## config.mk

```make
export PLATFORM = ihp-sg13g2
export DESIGN_NAME = rep_control_wb_flat
export DESIGN_NICKNAME = d
export VERILOG_FILES = /design/src/rtl/rep_control_wb_if.sv /design/src/rtl/rep_control_wb.sv /design/src/flat_wrapper.sv
export SDC_FILE = /design/constraint.sdc
export NUM_CORES = 1
export LEC_CHECK = 0
export ABC_AREA = 1
export CELL_PAD_IN_SITES_DETAIL_PLACEMENT = 1
export CELL_PAD_IN_SITES_GLOBAL_PLACEMENT = 1
export CORE_MARGIN = 20
export CORE_UTILIZATION = 45
export CTS_BUF_LIST = sg13g2_buf_8
export CTS_CLUSTER_DIAMETER = 80
export DETAILED_ROUTE_END_ITERATION = 8
export DONT_BUFFER_PORTS = 1
export PLACE_DENSITY_LB_ADDON = 0.1
export SLEW_MARGIN = 20
export SYNTH_ARGS = -nofsm -noshare
export SYNTH_HDL_FRONTEND = slang
export SYNTH_SLANG_ARGS = --single-unit
```

## constraint.sdc

```tcl
create_clock -name CLK -period 1.4 [get_ports CLK]
set_clock_uncertainty 0.05 [all_clocks]
set_input_delay 0.07 -clock CLK [delete_from_list [all_inputs] [get_ports CLK]]
set_output_delay 0.07 -clock CLK [all_outputs]
set_load 0.02 [all_outputs]
```

## src/rtl/rep_control_wb_if.sv

```systemverilog
// Write-back side bundle for the string-repeat controller.
// The master side presents the WB-stage uop; the slave side (the controller)
// returns the repeat pulses and the registered rep_active status.
interface rep_control_wb_if #(
    parameter int COUNT_W = 32,
    parameter int EIP_W   = 32
);
    logic               WB_V;
    logic               WB_FLUSH;
    logic               CS_REP_START_WB;
    logic               CS_ITER_LAST_WB;
    logic [1:0]         CS_REP_MODE_WB;
    logic [COUNT_W-1:0] WB_ECX;
    logic [COUNT_W-1:0] WB_RESULT_C;
    logic               ZF;
    logic [EIP_W-1:0]   WB_EIP;
    logic [EIP_W-1:0]   WB_NEIP;

    logic               rep_active;
    logic               rep_ld_eip;
    logic [EIP_W-1:0]   rep_eip;
    logic               rep_ld_count;
    logic               rep_flush;
    logic               rep_terminate;

    modport master (
        output WB_V, WB_FLUSH, CS_REP_START_WB, CS_ITER_LAST_WB, CS_REP_MODE_WB,
        output WB_ECX, WB_RESULT_C, ZF, WB_EIP, WB_NEIP,
        input  rep_active, rep_ld_eip, rep_eip, rep_ld_count, rep_flush, rep_terminate
    );

    modport slave (
        input  WB_V, WB_FLUSH, CS_REP_START_WB, CS_ITER_LAST_WB, CS_REP_MODE_WB,
        input  WB_ECX, WB_RESULT_C, ZF, WB_EIP, WB_NEIP,
        output rep_active, rep_ld_eip, rep_eip, rep_ld_count, rep_flush, rep_terminate
    );
endinterface

```

## src/rtl/rep_control_wb.sv

```systemverilog
// REP/REPE/REPNE string-instruction sequencing at the write-back stage.
// Decides, on the WB uop, whether to restart the iteration (reload EIP of the
// string instruction and flush younger uops) or to finish (reload the next EIP).
// Optional build macro REP_ITER_CNT_EN adds the rep_iter_cnt completed-iteration
// counter output.
//
// state | meaning
// ------+-------------------------------------------------------------
// IDLE  | no repeat sequence in flight; watching for a start uop
// RUN   | repeat sequence in flight; saved EIP/NEIP/mode govern
module rep_control_wb #(
    parameter int COUNT_W = 32,
    parameter int EIP_W   = 32
) (
    input  logic              CLK,
    input  logic              CLR,
    rep_control_wb_if.slave   wb
`ifdef REP_ITER_CNT_EN
    ,
    output logic [15:0]       rep_iter_cnt
`endif
);

    typedef enum logic {
        ST_IDLE = 1'b0,
        ST_RUN  = 1'b1
    } state_t;

    localparam logic [1:0] MODE_NONE  = 2'b00;
    localparam logic [1:0] MODE_REPE  = 2'b10;
    localparam logic [1:0] MODE_REPNE = 2'b11;

    localparam logic [COUNT_W-1:0] COUNT_ZERO = '0;

    state_t             state_q;
    state_t             state_d;

    logic [EIP_W-1:0]   saved_eip;
    logic [EIP_W-1:0]   saved_neip;
    logic [1:0]         saved_mode;

    logic               in_idle;
    logic               in_run;
    logic               start;
    logic               ecx_zero;
    logic               res_zero;
    logic               skip;
    logic               iter_end;
    logic               term_cond;
    logic               live;
    logic [1:0]         eff_mode;
    logic [EIP_W-1:0]   eff_eip;
    logic [EIP_W-1:0]   eff_neip;

    // Event decode shared by next-state and output logic. A start that is also
    // the last uop of its iteration is judged with the live WB values, since
    // the saved copies are only written at the end of this cycle.
    assign in_idle   = (state_q == ST_IDLE);
    assign in_run    = (state_q == ST_RUN);
    assign start     = in_idle & wb.WB_V & wb.CS_REP_START_WB
                       & (wb.CS_REP_MODE_WB != MODE_NONE);
    assign ecx_zero  = (wb.WB_ECX == COUNT_ZERO);
    assign res_zero  = (wb.WB_RESULT_C == COUNT_ZERO);
    assign skip      = start & ecx_zero;
    assign iter_end  = (in_run & wb.WB_V & wb.CS_ITER_LAST_WB)
                       | (start & ~ecx_zero & wb.CS_ITER_LAST_WB);
    assign eff_mode  = in_run ? saved_mode : wb.CS_REP_MODE_WB;
    assign eff_eip   = in_run ? saved_eip  : wb.WB_EIP;
    assign eff_neip  = in_run ? saved_neip : wb.WB_NEIP;
    assign term_cond = res_zero
                       | ((eff_mode == MODE_REPE)  & ~wb.ZF)
                       | ((eff_mode == MODE_REPNE) &  wb.ZF);
    // Pulses are suppressed while reset is held and on an external flush.
    assign live      = CLR & ~wb.WB_FLUSH;

    // State register.
    always_ff @(posedge CLK or negedge CLR) begin
        if (!CLR) begin
            state_q <= ST_IDLE;
        end else begin
            state_q <= state_d;
        end
    end

    // Next-state logic; an external flush always returns to IDLE.
    always_comb begin
        state_d = state_q;
        if (wb.WB_FLUSH) begin
            state_d = ST_IDLE;
        end else begin
            case (state_q)
                ST_IDLE: begin
                    if (start && !ecx_zero && (!wb.CS_ITER_LAST_WB || !term_cond)) begin
                        state_d = ST_RUN;
                    end
                end
                ST_RUN: begin
                    if (iter_end && term_cond) begin
                        state_d = ST_IDLE;
                    end
                end
                default: state_d = ST_IDLE;
            endcase
        end
    end

    // Same-cycle pulse outputs; rep_eip falls back to WB_NEIP when idle.
    always_comb begin
        wb.rep_ld_eip    = 1'b0;
        wb.rep_eip       = wb.WB_NEIP;
        wb.rep_ld_count  = 1'b0;
        wb.rep_flush     = 1'b0;
        wb.rep_terminate = 1'b0;
        if (live) begin
            if (skip) begin
                wb.rep_ld_eip    = 1'b1;
                wb.rep_eip       = wb.WB_NEIP;
                wb.rep_terminate = 1'b1;
            end else if (iter_end) begin
                wb.rep_ld_count = 1'b1;
                wb.rep_ld_eip   = 1'b1;
                if (term_cond) begin
                    wb.rep_eip       = eff_neip;
                    wb.rep_terminate = 1'b1;
                end else begin
                    wb.rep_eip   = eff_eip;
                    wb.rep_flush = 1'b1;
                end
            end
        end
    end

    assign wb.rep_active = in_run;

    // Capture the string instruction's context when a sequence starts.
    always_ff @(posedge CLK or negedge CLR) begin
        if (!CLR) begin
            saved_eip  <= '0;
            saved_neip <= '0;
            saved_mode <= MODE_NONE;
        end else if (start) begin
            saved_eip  <= wb.WB_EIP;
            saved_neip <= wb.WB_NEIP;
            saved_mode <= wb.CS_REP_MODE_WB;
        end
    end

`ifdef REP_ITER_CNT_EN
    // Completed-iteration counter: cleared on start, saturating, held after the end.
    always_ff @(posedge CLK or negedge CLR) begin
        if (!CLR) begin
            rep_iter_cnt <= 16'h0000;
        end else if (start && !wb.WB_FLUSH) begin
            rep_iter_cnt <= iter_end ? 16'h0001 : 16'h0000;
        end else if (iter_end && !wb.WB_FLUSH && (rep_iter_cnt != 16'hFFFF)) begin
            rep_iter_cnt <= rep_iter_cnt + 16'h0001;
        end
    end
`endif

endmodule

```

## src/flat_wrapper.sv

```systemverilog
// flat-port wrapper written by rule: the top's interface ports become plain ports
module rep_control_wb_flat 
#(
    parameter int COUNT_W = 32,
    parameter int EIP_W   = 32
)
  (CLK, CLR, wb_WB_V, wb_WB_FLUSH, wb_CS_REP_START_WB, wb_CS_ITER_LAST_WB, wb_CS_REP_MODE_WB, wb_WB_ECX, wb_WB_RESULT_C, wb_ZF, wb_WB_EIP, wb_WB_NEIP, wb_rep_active, wb_rep_ld_eip, wb_rep_eip, wb_rep_ld_count, wb_rep_flush, wb_rep_terminate);
  rep_control_wb_if #(.COUNT_W(COUNT_W), .EIP_W(EIP_W)) wb_i ();
  input  logic CLK;
  input  logic CLR;
  input wire logic [$bits(wb_i.WB_V)-1:0] wb_WB_V;
  input wire logic [$bits(wb_i.WB_FLUSH)-1:0] wb_WB_FLUSH;
  input wire logic [$bits(wb_i.CS_REP_START_WB)-1:0] wb_CS_REP_START_WB;
  input wire logic [$bits(wb_i.CS_ITER_LAST_WB)-1:0] wb_CS_ITER_LAST_WB;
  input wire logic [$bits(wb_i.CS_REP_MODE_WB)-1:0] wb_CS_REP_MODE_WB;
  input wire logic [$bits(wb_i.WB_ECX)-1:0] wb_WB_ECX;
  input wire logic [$bits(wb_i.WB_RESULT_C)-1:0] wb_WB_RESULT_C;
  input wire logic [$bits(wb_i.ZF)-1:0] wb_ZF;
  input wire logic [$bits(wb_i.WB_EIP)-1:0] wb_WB_EIP;
  input wire logic [$bits(wb_i.WB_NEIP)-1:0] wb_WB_NEIP;
  output wire logic [$bits(wb_i.rep_active)-1:0] wb_rep_active;
  output wire logic [$bits(wb_i.rep_ld_eip)-1:0] wb_rep_ld_eip;
  output wire logic [$bits(wb_i.rep_eip)-1:0] wb_rep_eip;
  output wire logic [$bits(wb_i.rep_ld_count)-1:0] wb_rep_ld_count;
  output wire logic [$bits(wb_i.rep_flush)-1:0] wb_rep_flush;
  output wire logic [$bits(wb_i.rep_terminate)-1:0] wb_rep_terminate;
  assign wb_i.WB_V = wb_WB_V;
  assign wb_i.WB_FLUSH = wb_WB_FLUSH;
  assign wb_i.CS_REP_START_WB = wb_CS_REP_START_WB;
  assign wb_i.CS_ITER_LAST_WB = wb_CS_ITER_LAST_WB;
  assign wb_i.CS_REP_MODE_WB = wb_CS_REP_MODE_WB;
  assign wb_i.WB_ECX = wb_WB_ECX;
  assign wb_i.WB_RESULT_C = wb_WB_RESULT_C;
  assign wb_i.ZF = wb_ZF;
  assign wb_i.WB_EIP = wb_WB_EIP;
  assign wb_i.WB_NEIP = wb_WB_NEIP;
  assign wb_rep_active = wb_i.rep_active;
  assign wb_rep_ld_eip = wb_i.rep_ld_eip;
  assign wb_rep_eip = wb_i.rep_eip;
  assign wb_rep_ld_count = wb_i.rep_ld_count;
  assign wb_rep_flush = wb_i.rep_flush;
  assign wb_rep_terminate = wb_i.rep_terminate;
  rep_control_wb #(.COUNT_W(COUNT_W), .EIP_W(EIP_W)) u_core (.CLK(CLK), .CLR(CLR), .wb(wb_i));
endmodule
```

* After elaboration in Yosys (flattened, before gate mapping)
Cells that the tools add are included.
** Word-level totals
- Register bits after elaboration :: 67
- Bits in latches :: 0
- Memory bits (writable) :: 0
- ROM bits :: 0
- Input bits :: 137
- Output and inout bits :: 37
- Word-level logic and storage cells :: 58
- Memories :: 0
** Cells by class
- Add/subtract/negate cells :: 0
- Multiply operators :: 0
- Div/mod/pow operators :: 0
- Order comparisons :: 0
- Equality and inequality tests :: 2
- Shifts and indexed selects :: 0
- Muxes and demuxes :: 24
- Bitwise gates (word level) :: 18
- Reductions and logical operators :: 10
** Operators with widths (count)
- $mux 32 :: 6
- $logic_not 32->1 :: 2
- $mux 1 :: 16
- $and 1x1->1 :: 11
- $eq 2x2->1 const B :: 2
- $not 1->1 :: 4
- $logic_and 1x1->1 :: 3
- $logic_not 1->1 :: 3
- $or 1x1->1 :: 3
- $mux 2 :: 1
- $pmux 1 s2 :: 1
- $reduce_bool 2->1 :: 1
- $logic_or 1x1->1 :: 1

* Logic depth before layout (Yosys ltp)
Gate-level depths: netlist (run 1).
- Depth in word-level cells :: 11
- Depth in mapped cells :: 13
- Depth with buffers taken out :: 11

* Worst setup path before layout (run 1)
Ideal clock, no wire load.
- Kind :: reg2out
- Start :: register u_core.state_q, in the netlist u_core.wb.rep_active
- End :: output wb_rep_eip[17]
- Arrival :: 1.275 ns
- Required time :: 1.280 ns
- Setup slack :: 0.005 ns
- Cell stages (with the launch flop) :: 14
- Path buffers :: 4
- Cell sequence :: dfrbpq_1 > buf_8 > inv_2 > nand3_1 > a21oi_2 > buf_8 > nor2b_2 > nor2b_2 > nor3_1 > buf_2 > inv_4 > buf_4 > nand2_1 > nand3_1
** On the way
- Longest elaborated chain between the ends :: 10
- Elaborated cells between the ends (all ways) :: 23
- Those cells by class :: eq/ne (2); mux (7); bitwise (14)
** RTL lines
- from (decl) :: line rep_control_wb.sv:35 : state_t state_q;
- from (signal assigned) :: line rep_control_wb.sv:81 : state_q <= state_d;
- $not 1->1 :: line rep_control_wb.sv:58 : assign in_idle = (state_q == ST_IDLE);
- $and 1x1->1 (2 in series) :: line rep_control_wb.sv:60 : assign start = in_idle & wb.WB_V & wb.CS_REP_START_WB
- $and 1x1->1 :: line rep_control_wb.sv:61 : & (wb.CS_REP_MODE_WB != MODE_NONE);
- $and 1x1->1 (2 in series) :: line rep_control_wb.sv:66 : | (start & ~ecx_zero & wb.CS_ITER_LAST_WB);
- $or 1x1->1 :: line rep_control_wb.sv:66
- $mux 32 :: line rep_control_wb.sv:119 : end else if (iter_end) begin
- $mux 32 (*) :: line rep_control_wb.sv:115 : if (skip) begin
- $mux 32 (*) :: line rep_control_wb.sv:114 : if (live) begin
- to (decl) :: line flat_wrapper.sv:23 : output wire logic [$bits(wb_i.rep_eip)-1:0] wb_rep_eip;
Mark *: on every way between the ends. The rest lies on a longest branch, timed or not.

* Final worst setup path (run 1)
- Start :: register u_core.state_q, in the netlist u_core.wb.rep_active
- End :: output wb_rep_eip[26]
The elaborated chain is that of the path after synthesis.

==> metrics.md, run 1 <==
| Metric | Value |
|---|---|
| Setup-failing EPs final | `36` |
| DRT iter0 DRCs | `between 200 and 250` |
| Post-DRT Antenna Nets | `0` |
| Largest family of logic cells by synthesized area | `simple AND/OR/NAND/NOR gates` |
| Buf/Inv on CP | `4` |
| CORE AREA | `around 17000 sq um` |
| PwrDens | `510 nW/um^2` |
| Critical Path AT | `around 1600 ps` |
| Delay-heaviest family, CP | `simple AND/OR/NAND/NOR gates` |
| Critical path capture point type | `primary output` |
| Wire length of the first global-routing pass | `between 30000 and 40000 microns` |
| Area of the die | `30100 sq um` |
| Internal Pwr Total | `4.32 mW` |
| Cts bufs inserted | `17` |
| Initial antenna violation count | `0` |
| Vias in the first global route | `~5200` |
| CTS root buffer | `buf_8` |
| DRC | `0` |
| Tightest Hold Check Type | `input pin to asynchronous set/reset pin` |
| Yosys top cell area share | `about two fifths` |
| Post-Route WL | `approximately 25000 microns` |
| Worst endpoint required time | `approximately 1300 ps` |
| Dpl cell area | `roughly 8700 sq um` |
| Post-synthesis compound-gate area fraction | `approximately 15%` |
| Gr usage total | `roughly a tenth` |
| Cell Count, Final, Fillers Out | `~830` |
| Synthesized cell area | `8020 sq um` |
| Io pins | `approximately 170` |
| Max Cap Viol | `0` |
| Final worst slack | `-351 ps` |
| Clock latency on the worst-skew pair | `230 ps` |
| Slew margin rel. | `about 90%` |
| Status | `finished, violations left` |
| Largest net degree at the start of global routing | `between 60 and 70` |
| P_leak | `between 300 and 400 nW` |
| Cell taking the most area after synthesis | `dfrbpq_1` |
| Period utilisation layout | `125%` |
| DRT Pass-1 Iters | `4` |
| Seq cells post-synth | `67` |
| Htree depth | `4` |
| Slew at the pin closest to its max-slew limit | `between 150 and 200 ps` |
| Most numerous cell on the critical path | `nand3_1` |
| Clk pin slew, worst setup/hold paths | `30 ps` |
| DR vias/cell | `between 5 and 6` |
| Violations in the final reports | `fanout limit, setup timing` |
| Post-Place Cells | `just over 700` |
| Share of cells above drive strength 1 | `14.1%` |
| CTS tree | `done` |
| DP Worst Slack | `-99.2 ps` |
| Die height | `between 150 and 200 microns` |
| Clock Path Buffers | `2` |
| Worst-path fanout max | `4` |
| Cell Rows | `34` |
| Simple-Gate Fraction of Synth Area | `around a third` |
| Final net count | `about 960` |
| Overall power | `about 5.5 mW` |
| Critical path's slowest cell | `dfrbpq_2` |
| Post-Syn Area per Cell | `12.2 sq um` |
| Peak supply drop | `about 0.0051 V` |
| Gpl congestion | `roughly 0.56` |
| Syn_nets | `approximately 800` |
| Unrepaired setup endpoints after global routing | `yes` |
| Number of diodes | `0` |
| Clock power share | `about 27%` |
| Vias | `about 5000` |
| Net Sw Frac | `22.1%` |
| Yosys warning total | `1` |
| Critical path class | `flip-flop to primary output` |
| Fraction of synthesized area in multiplexers | `0%` |
| Post-synthesis sequential area ratio | `40.9%` |
| Fill cells | `about 1200` |
| Taps Inserted | `0` |
| Xor and xnor area share after synthesis | `0%` |
| Synth top area cells | `dfrbpq_1 (41%), nand3_1 (11%), nand2_1 (10%), nor2_1 (9.7%), a21oi_1 (7.6%)` |
| Worst path cell trace | `inv_2 > nand3_1 > a21oi_2 > nor2b_2 > nor2b_2 > nor3_2 > buf_4 > buf_1 > nand3_1 > nand3_1 > buf_4` |
| Synth-to-Final Area Change | `35.7%` |
| Final Hold Fails | `0` |
| Final instance area | `10900 sq um` |
| Crit-path max cell delay | `about 220 ps` |
| Final Slew Violations | `0` |
| NetSw | `1.23 mW` |
| DP HPWL | `17300 microns` |
| Clk sink count | `67` |
| Gate power share | `about 17%` |
| Starting Density | `between 40% and 50%` |
| Min Hold Slack | `approximately 14 ps` |
| Max frequency | `571 MHz` |
| Post-route minimum period | `around 1800 ps` |
| Port Buf Inserts | `0` |
| Pins over their fanout limit | `3` |
| Synthesized instance count | `655` |
| Routed wire per std cell | `a little under 30 microns` |
| GRT overflow | `0` |
| Count of cell types in the netlist | `20` |
| Worst setup SP type | `flip-flop` |
| Reg power frac | `55.7%` |
| Die W | `between 150 and 200 microns` |
==> path summary, 6_finish.rpt <==
path	endpoint	slack [ps]	cells past startpoint	startpoint
setup / recovery	wb_rep_eip[26]	-350	11	u_core.wb.rep_active
hold / removal	u_core.saved_eip[29]	10	1	CLR
setup reg to reg	u_core.saved_eip[16]	10	11	u_core.wb.rep_active
hold reg to reg	u_core.saved_neip[27]	250	2	u_core.saved_neip[27]
max in group asynchronous	u_core.saved_neip[23]	1130	2	CLR
min in group CLK	u_core.saved_eip[26]	180	5	wb_WB_V
==> final cells by class <==
type | instances | area, sq um | share of cell area, %
multi-input cells | 470 | 3910 | 35.9
inverters | 70 | 396 | 3.64
clock inverters | 13 | 70.8 | 0.651
repair buffers | 192 | 2820 | 25.9
clock buffers | 17 | 401 | 3.69
flip-flops and latches | 67 | 3280 | 30.2
==> timing repair <==
item | in CTS | in global routing
setup buffers | 10 | 7
setup endpoints to repair | 41 | 68
endpoints found under the hold margin | 134 | 36
gates resized for setup | 40 | 40
gates cloned | 0 | 0
hold buffers | 67 | 2
pin swaps | 7 | 11
==> cell families (layout without fill, tap and decap cells) <==
group	count (synthesis)	after routing
compound gates	134	134
buf+inv	118	292
flops	67	67
simple gates	336	336
==> worst register-to-register path: stages, from the launching register on <==
cell and delay, ps:
dfrbpq_2 220, inv_2 50, nand3_1 110, a21oi_2 100, buf_1 90, buf_4 110, buf_8 80, buf_2 90
buf_8 90, buf_4 110, nor2_1 50, a21oi_1 90
==> cells in the mapped netlist <==
cell type,count
nor2b_2,2
and2_1,4
inv_1,68
nand2_1,115
nand3b_1,1
inv_4,1
buf_1,35
nand3_1,101
o21ai_1,66
nor2b_1,3
buf_4,3
nor2_1,107
buf_8,5
inv_2,1
nor3_2,1
nor3_1,2
a21oi_1,67
buf_2,5
a21oi_2,1
dfrbpq_1,67
==> placed cells by master (no fill, tap or decap), drive strengths merged <==
cell type,n
buf,142
nand2,115
nor2,107
nand3,101
inv,83
a21oi,68
dlygate4sd3,67
dfrbpq,67
o21ai,66
nor2b,5
and2,4
nor3,3
nand3b,1
==> flip-flops by register name, indices dropped and copies added (netlist names) <==
signal,cells
u_core.saved_eip,32
u_core.wb.rep_active,1
u_core.saved_mode,2
u_core.saved_neip,32
==> per-layer routing <==
layer / wire length (microns) / track usage, % / vias up
Metal1: - / - / 2500
Metal2: 14200 / 28.7 / 2343
Metal3: 9910 / 15.2 / 97
Metal4: 529 / 0.0149 / 0
Metal5: 0 / 0 / -
==> metrics by stage <==
stage | utilization (%) | setup TNS [ps]
floorplan | - | 0
global placement | 50.8 | -249
detailed placement | 50.8 | -1580
CTS | 61.6 | -6260
global route | 63.7 | -15090
finish | 63.7 | -9410
==> power groups by stage <==
stage	Sequential, mW	Combinational, mW	Clock (mW)
floorplan	3.06	0.478	0
global placement	3.08	0.660	0
detailed placement	3.10	0.695	0
CTS	3.08	0.849	1.53
global route	3.11	1.04	1.62
finish	3.09	0.938	1.52
(Power assumes the default switching activity.)
==> run 2, diff against run 1 <==
Settings changed: RECOVER_POWER set to 50.
==> run 2 against run 1 <==
The flow still finishes with violations (fanout limit, setup timing); sequential power about the same; wire length is essentially flat; global-route usage is the same; highest routed layer is now Metal5.
==> metrics.md, run 2 (synthesis results as in run 1) <==
| Metric | Value |
|---|---|
| Tightest Hold Check Type | `input pin to flip-flop` |
| PwrDens | `512 nW/um^2` |
| Final Hold Fails | `0` |
| Critical Path AT | `between 1500 and 2000 ps` |
| Post-DRT Antenna Nets | `0` |
| Final instance area | `10800 sq um` |
| Final worst slack | `-346 ps` |
| Wire length of the first global-routing pass | `around 37000 microns` |
| Post-route minimum period | `about 1700 ps` |
| Max Cap Viol | `0` |
| Final Slew Violations | `0` |
| GRT overflow | `0` |
| Period utilisation layout | `125%` |
| Port Buf Inserts | `0` |
| Pins over their fanout limit | `3` |
| Area of the die | `about 30000 sq um` |
| DRT Pass-1 Iters | `4` |
| GR peak layer | `Metal2` |
| Global Route Metal2 Usage | `roughly 29%` |
| Vias in the first global route | `5190` |
| Max frequency | `573 MHz` |
| DP HPWL | `between 15000 and 20000 microns` |
| Setup-failing EPs final | `36` |
| Critical path capture point type | `primary output` |
| Slew at the pin closest to its max-slew limit | `996 ps` |
| Clk pin slew, worst setup/hold paths | `around 30 ps` |
| Unrepaired setup endpoints after global routing | `yes` |
| Final net count | `955` |
| DRT iter0 DRCs | `~230` |
| Share of cells above drive strength 1 | `approximately 14%` |
| Worst-path fanout max | `4` |
| Dpl cell area | `between 8000 and 9000 sq um` |
| Clock Path Buffers | `2` |
| CTS root buffer | `buf_8` |
| Post-Route WL | `roughly 25000 microns` |
| Vias | `4950` |
| Peak supply drop | `~0.005 V` |
| Die W | `173 microns` |
| GRT Metal3 Usage | `around 15%` |
| DR vias/cell | `5.97` |
| Die height | `approximately 170 microns` |
| Synth-to-Final Area Change | `34.8%` |
| Fin util | `a little over three fifths` |
| Cts bufs inserted | `17` |
| Routed wire per std cell | `approximately 30 microns` |
| Worst setup SP type | `flip-flop` |
| Violations in the final reports | `fanout limit, setup timing` |
| DRC | `0` |
| Taps Inserted | `0` |
| Metal4 usage | `0.0149%` |
| Initial antenna violation count | `0` |
| Largest net degree at the start of global routing | `69` |
| Htree depth | `4` |
| P_leak | `approximately 390 nW` |
| Starting Density | `between 40% and 50%` |
| Gpl congestion | `~0.56` |
| CORE AREA | `approximately 17000 sq um` |
| Slew margin rel. | `between 60% and 70%` |
| Biggest regs | `u_core.saved_eip: 32 flops, u_core.saved_neip: 32 flops, u_core.saved_mode: 2 flops` |
| Worst endpoint required time | `1280 ps` |
| Cell Rows | `34` |
| Io pins | `~170` |
| Number of diodes | `0` |
| Clk sink count | `67` |
| Most frequent cells in the layout | `nand2_1 (111), nor2_1 (107), nand3_1 (101)` |
| Most common cell after layout, fill and taps aside | `nand2_1` |
| CTS tree | `done` |
| Critical path class | `flip-flop to primary output` |
| Gr usage total | `between 10% and 20%` |
| Clock latency on the worst-skew pair | `between 200 and 250 ps` |
| Status | `finished, violations left` |
==> run 2: cell types whose count changed in the layout (fill, tap and decap cells not counted) <==
| cell | previous run | this run |
|---|---|---|
| buf_16 | 5 | 3 |
| buf_1 | 38 | 39 |
| buf_4 | 42 | 43 |
==> run 2: layout make-up <==
cell class / instances / area, sq um
fill: 1209 / 6280
inverter: 70 / 396
clock buffer: 17 / 401
multi-input combinational: 470 / 3910
timing repair buffer: 192 / 2750
clock inverter: 13 / 70.8
sequential: 67 / 3280
==> run 2: per-layer routing <==
layer / share of wire [%] / wire [microns]
Metal2: 58 / 14200
Metal5: 0.10 / 25
Metal3: 40 / 9880
Metal4: 2.2 / 552
==> run 2: path summary, 6_finish.rpt <==
kind	slack, ps	cells after the start	startpoint	to
setup / recovery	-350	11	u_core.wb.rep_active	wb_rep_eip[26]
hold / removal	170	5	wb_WB_V	u_core.saved_eip[26]
setup reg to reg	0	11	u_core.wb.rep_active	u_core.saved_eip[16]
hold reg to reg	250	2	u_core.saved_eip[2]	u_core.saved_eip[2]
max in group asynchronous	50	2	CLR	u_core.saved_neip[23]
min in group asynchronous	850	1	CLR	u_core.saved_eip[29]
==> run 2: repair_timing <==
item                       in CTS  in global routing
setup buffers                  10                  7
hold buffers                   67                  2
setup endpoints to repair      41                 68
pin swaps                       7                 11
hold endpoints to repair      134                 36
gates resized for setup        40                 40
==> run 2: worst max-delay path: stages (launching register included) <==
cell,delay [ps]
dfrbpq_2,220
inv_2,50
nand3_1,110
a21oi_2,100
nor2b_2,150
nor2b_2,60
nor3_2,140
buf_4,160
buf_1,100
nand3_1,90
nand3_1,90
buf_4,130
==> run 2: metrics by stage <==
step | power, mW | worst slack, ps | cells | setup TNS [ps] | hold WS, ps
global placement | 3.74 | -30.0 | 717 | -249 | 83.0
finish | 5.53 | -346 | 829 | -9270 | 174
CTS | 5.46 | -205 | 823 | -6260 | -96.6
detailed placement | 3.79 | -99.2 | 717 | -1580 | 83.0
floorplan | 3.54 | 5.32 | 655 | 0 | 78.7
global route | 5.76 | -488 | 829 | -15200 | 192
==> run 2: power breakdown <==
group | switching, mW | total (mW) | internal (mW)
Combinational | 0.495 | 0.928 | 0.433
Sequential | 0.122 | 3.09 | 2.96
Clock | 0.607 | 1.52 | 0.911
==> run 3, diff against run 2 <==
Settings changed: ABC_AREA 1 to unset.
==> run 3 against run 2 <==
Count of clock-buffer cells in the layout stayed put; worst setup slack better by 180 ps; wire length is 16% lower; flip-flop and latch count stayed put; highest routed layer is now Metal4; maximum frequency is 11% higher; synthesized cell count is 38% lower; via count is 26% lower; global-route usage is 0.51 points lower; worst hold slack worse by 22 ps; the flow still finishes with violations (fanout limit, setup timing); largest cell class unchanged; utilization is 0.43 points lower.
==> metrics.md, run 3 <==
| Metric | Value |
|---|---|
| Status | `finished, violations left` |
| Violations in the final reports | `fanout limit, setup timing` |
| Final net count | `around 700` |
| Post-DRT Antenna Nets | `0` |
| Top cells by count, synth | `o21ai_1 (69), dfrbpq_1 (67), mux2_1 (66)` |
| Taps Inserted | `0` |
| Worst setup startpoint | `u_core.wb.rep_active` |
| Cells on worst reg2reg path | `5` |
| Overall power | `between 5 and 6 mW` |
| GRT overflow | `0` |
| Die height | `roughly 170 microns` |
| Period utilisation layout | `112%` |
| Critical path's slowest cell | `dfrbpq_2` |
| Synth-to-Final Area Change | `34.1%` |
| Critical path class | `flip-flop to primary output` |
| Wire length of the first global-routing pass | `approximately 31000 microns` |
| Clock latency on the worst-skew pair | `230 ps` |
| Worst path cell trace | `and2_1 > a22oi_1 > o21ai_1 > buf_4 > nand2_2 > buf_8 > buf_8 > o21ai_1 > a22oi_1 > buf_2` |
| Io pins | `roughly 170` |
| Starting Density | `between 40 and 50%` |
| DP HPWL | `13800 microns` |
| Primary FF master, synth | `dfrbpq_1` |
| Slew margin rel. | `between 80 and 90%` |
| Clk sink count | `67` |
| Vias in the first global route | `roughly 4000` |
| Cts bufs inserted | `17` |
| Worst endpoint required time | `between 1000 and 1500 ps` |
| R2R Path Start | `u_core.wb.rep_active` |
| Largest net degree at the start of global routing | `69` |
| Cell taking the most area after synthesis | `dfrbpq_1` |
| Htree depth | `4` |
| Setup crit end | `wb_rep_eip[5]` |
| Port Buf Inserts | `0` |
| CORE AREA | `approximately 15000 sq um` |
| Max Cap Viol | `0` |
| Biggest regs | `u_core.saved_eip: 32 flops, u_core.saved_neip: 32 flops, u_core.saved_mode: 2 flops` |
| Synthesized instance count | `404` |
| DRC | `0` |
| Post-Route WL | `20600 microns` |
| Area of the die | `about 27000 sq um` |
| CTS tree | `done` |
| Synth top area cells | `dfrbpq_1 (46%), mux2_1 (17%), o21ai_1 (8.8%), nand2b_1 (8.2%), a22oi_1 (5.0%)` |
| Unrepaired setup endpoints after global routing | `yes` |
| Peak supply drop | `0.00717 V` |
| Post-Place Cells | `around 460` |
| Worst-path fanout max | `8` |
| Yosys warning total | `1` |
| Pins over their fanout limit | `2` |
| Crit-path max cell delay | `210 ps` |
| Tightest Hold Check Type | `input pin to flip-flop` |
| Synthesized cell area | `slightly above 7000 sq um` |
| DP Worst Slack | `-29.8 ps` |
| Gpl congestion | `approximately 0.64` |
| Most common cell after layout, fill and taps aside | `dlygate4sd3_1` |
| PwrDens | `between 500 and 600 nW/um^2` |
| Final Hold Fails | `0` |
| Register-to-register setup slack | `approximately 120 ps` |
| Initial antenna violation count | `0` |
| Worst setup SP type | `flip-flop` |
| Number of diodes | `0` |
| CTS root buffer | `buf_8` |
| Final Slew Violations | `0` |
| Routed wire per std cell | `~36 microns` |
| Post-route minimum period | `~1600 ps` |
| Die W | `between 150 and 200 microns` |
| Share of cells above drive strength 1 | `17.4%` |
| P_leak | `376 nW` |
| Seq cells post-synth | `67` |
| Count leader, synth | `o21ai_1` |
| WL Metal4 | `about 560 microns` |
| Slew at the pin closest to its max-slew limit | `500 ps` |
| Critical Path AT | `approximately 1500 ps` |
| Fin util | `between 60% and 70%` |
| Metal3 wire len | `roughly 8700 microns` |
| Min Hold Slack | `about 150 ps` |
| Worst hold stages | `6` |
| Max frequency | `approximately 640 MHz` |
| Yosys top cell area share | `46.2%` |
| Cell Rows | `32` |
| DRT iter0 DRCs | `~170` |
| Setup-failing EPs final | `32` |
| Cell Count, Final, Fillers Out | `579` |
| Gr usage total | `approximately a tenth` |
| Vias | `approximately 3700` |
| Count of cell types in the netlist | `21` |
| Metal2 wire length | `approximately 11000 microns` |
| Syn_nets | `541` |
| Critical path capture point type | `primary output` |
| Clock Path Buffers | `2` |
| HP Start | `wb_WB_ECX[5]` |
| Clk pin slew, worst setup/hold paths | `around 30 ps` |
| DR vias/cell | `~6.3` |
| DRT Pass-1 Iters | `4` |
| R2r endpoint | `u_core.saved_eip[16]` |
| Most frequent cells in the layout | `dlygate4sd3_1 (70), o21ai_1 (69), mux2_1 (66)` |
| Post-synthesis sequential area ratio | `a little under half` |
| Final worst slack | `-168 ps` |
| Post-Syn Area per Cell | `between 15 and 20 sq um` |
-- run 3: cell types whose count changed after synthesis, sizes merged, moves of 36 or more --
cell,change
a21oi,-68
inv,-36
mux2,+66
nand2,-108
nand2b,+64
nand3,-98
nor2,-104
-- run 3: power by group --
part / switching [mW] / internal [mW]
Clock: 0.578 / 0.910
Combinational: 0.365 / 0.571
Sequential: 0.130 / 3.07
Total: 1.07 / 4.55
-- run 3: cell type report --
| cell class | count | area (sq um) |
|---|---|---|
| fillers | 948 | 5630 |
| multi-input cells | 272 | 3300 |
| flip-flops and latches | 67 | 3290 |
| repair buffers | 176 | 2280 |
| clock buffers | 17 | 401 |
| inverters | 34 | 189 |
| clock inverters | 13 | 70.8 |
-- run 3: critical path: cells and delay by family, from the launching register on --
family	cells	cell delay [ps]
AO/OA/AOI/OAI	4	360
buffers and inverters	4	480
flip-flops	1	210
AND/OR/NAND/NOR	2	170
-- run 3: layer usage --
| metal | GRT usage (%) | part of all wire [%] | vias to the layer above |
|---|---|---|---|
| Metal5 | 0 | 0 | - |
| Metal4 | 0.570 | 2.7 | 0 |
| Metal3 | 15.0 | 42 | 73 |
| Metal2 | 26.1 | 55 | 1771 |
| Metal1 | - | - | 1812 |
-- run 3: stage by stage --
stage | TNS, ps | area, sq um
final | -3770 | 9520
after global routing | -7710 | 9520
after CTS | -3250 | 9370
after detailed placement | -58.7 | 7570
after global placement | 0 | 7570
after floorplan | 0 | 7100
-- run 3: what timing repair did --
action / 4_1_cts / 5_1_grt
setup endpoints to repair: 36 / 35
hold endpoints to repair: 134 / 67
resized for setup: 22 / 12
hold buffers: 69 / 2
pin swaps: 16 / 19
setup buffers: 10 / 7
-- run 3: cells by family after synthesis --
logic type,share of synthesized area [%]
compound gates,13.9
xor+xnor,0.409
buf+inv,7.34
simple gates,15.3
flops,46.2
mux,16.9
-- run 3: how the worst min path moves through the flow --
stage                            endpoint  slack, ps
finish               u_core.wb.rep_active        150
global route         u_core.wb.rep_active        160
CTS                 u_core.saved_neip[21]        -90
detailed placement   u_core.wb.rep_active         80
global placement     u_core.wb.rep_active         80
floorplan            u_core.wb.rep_active         80
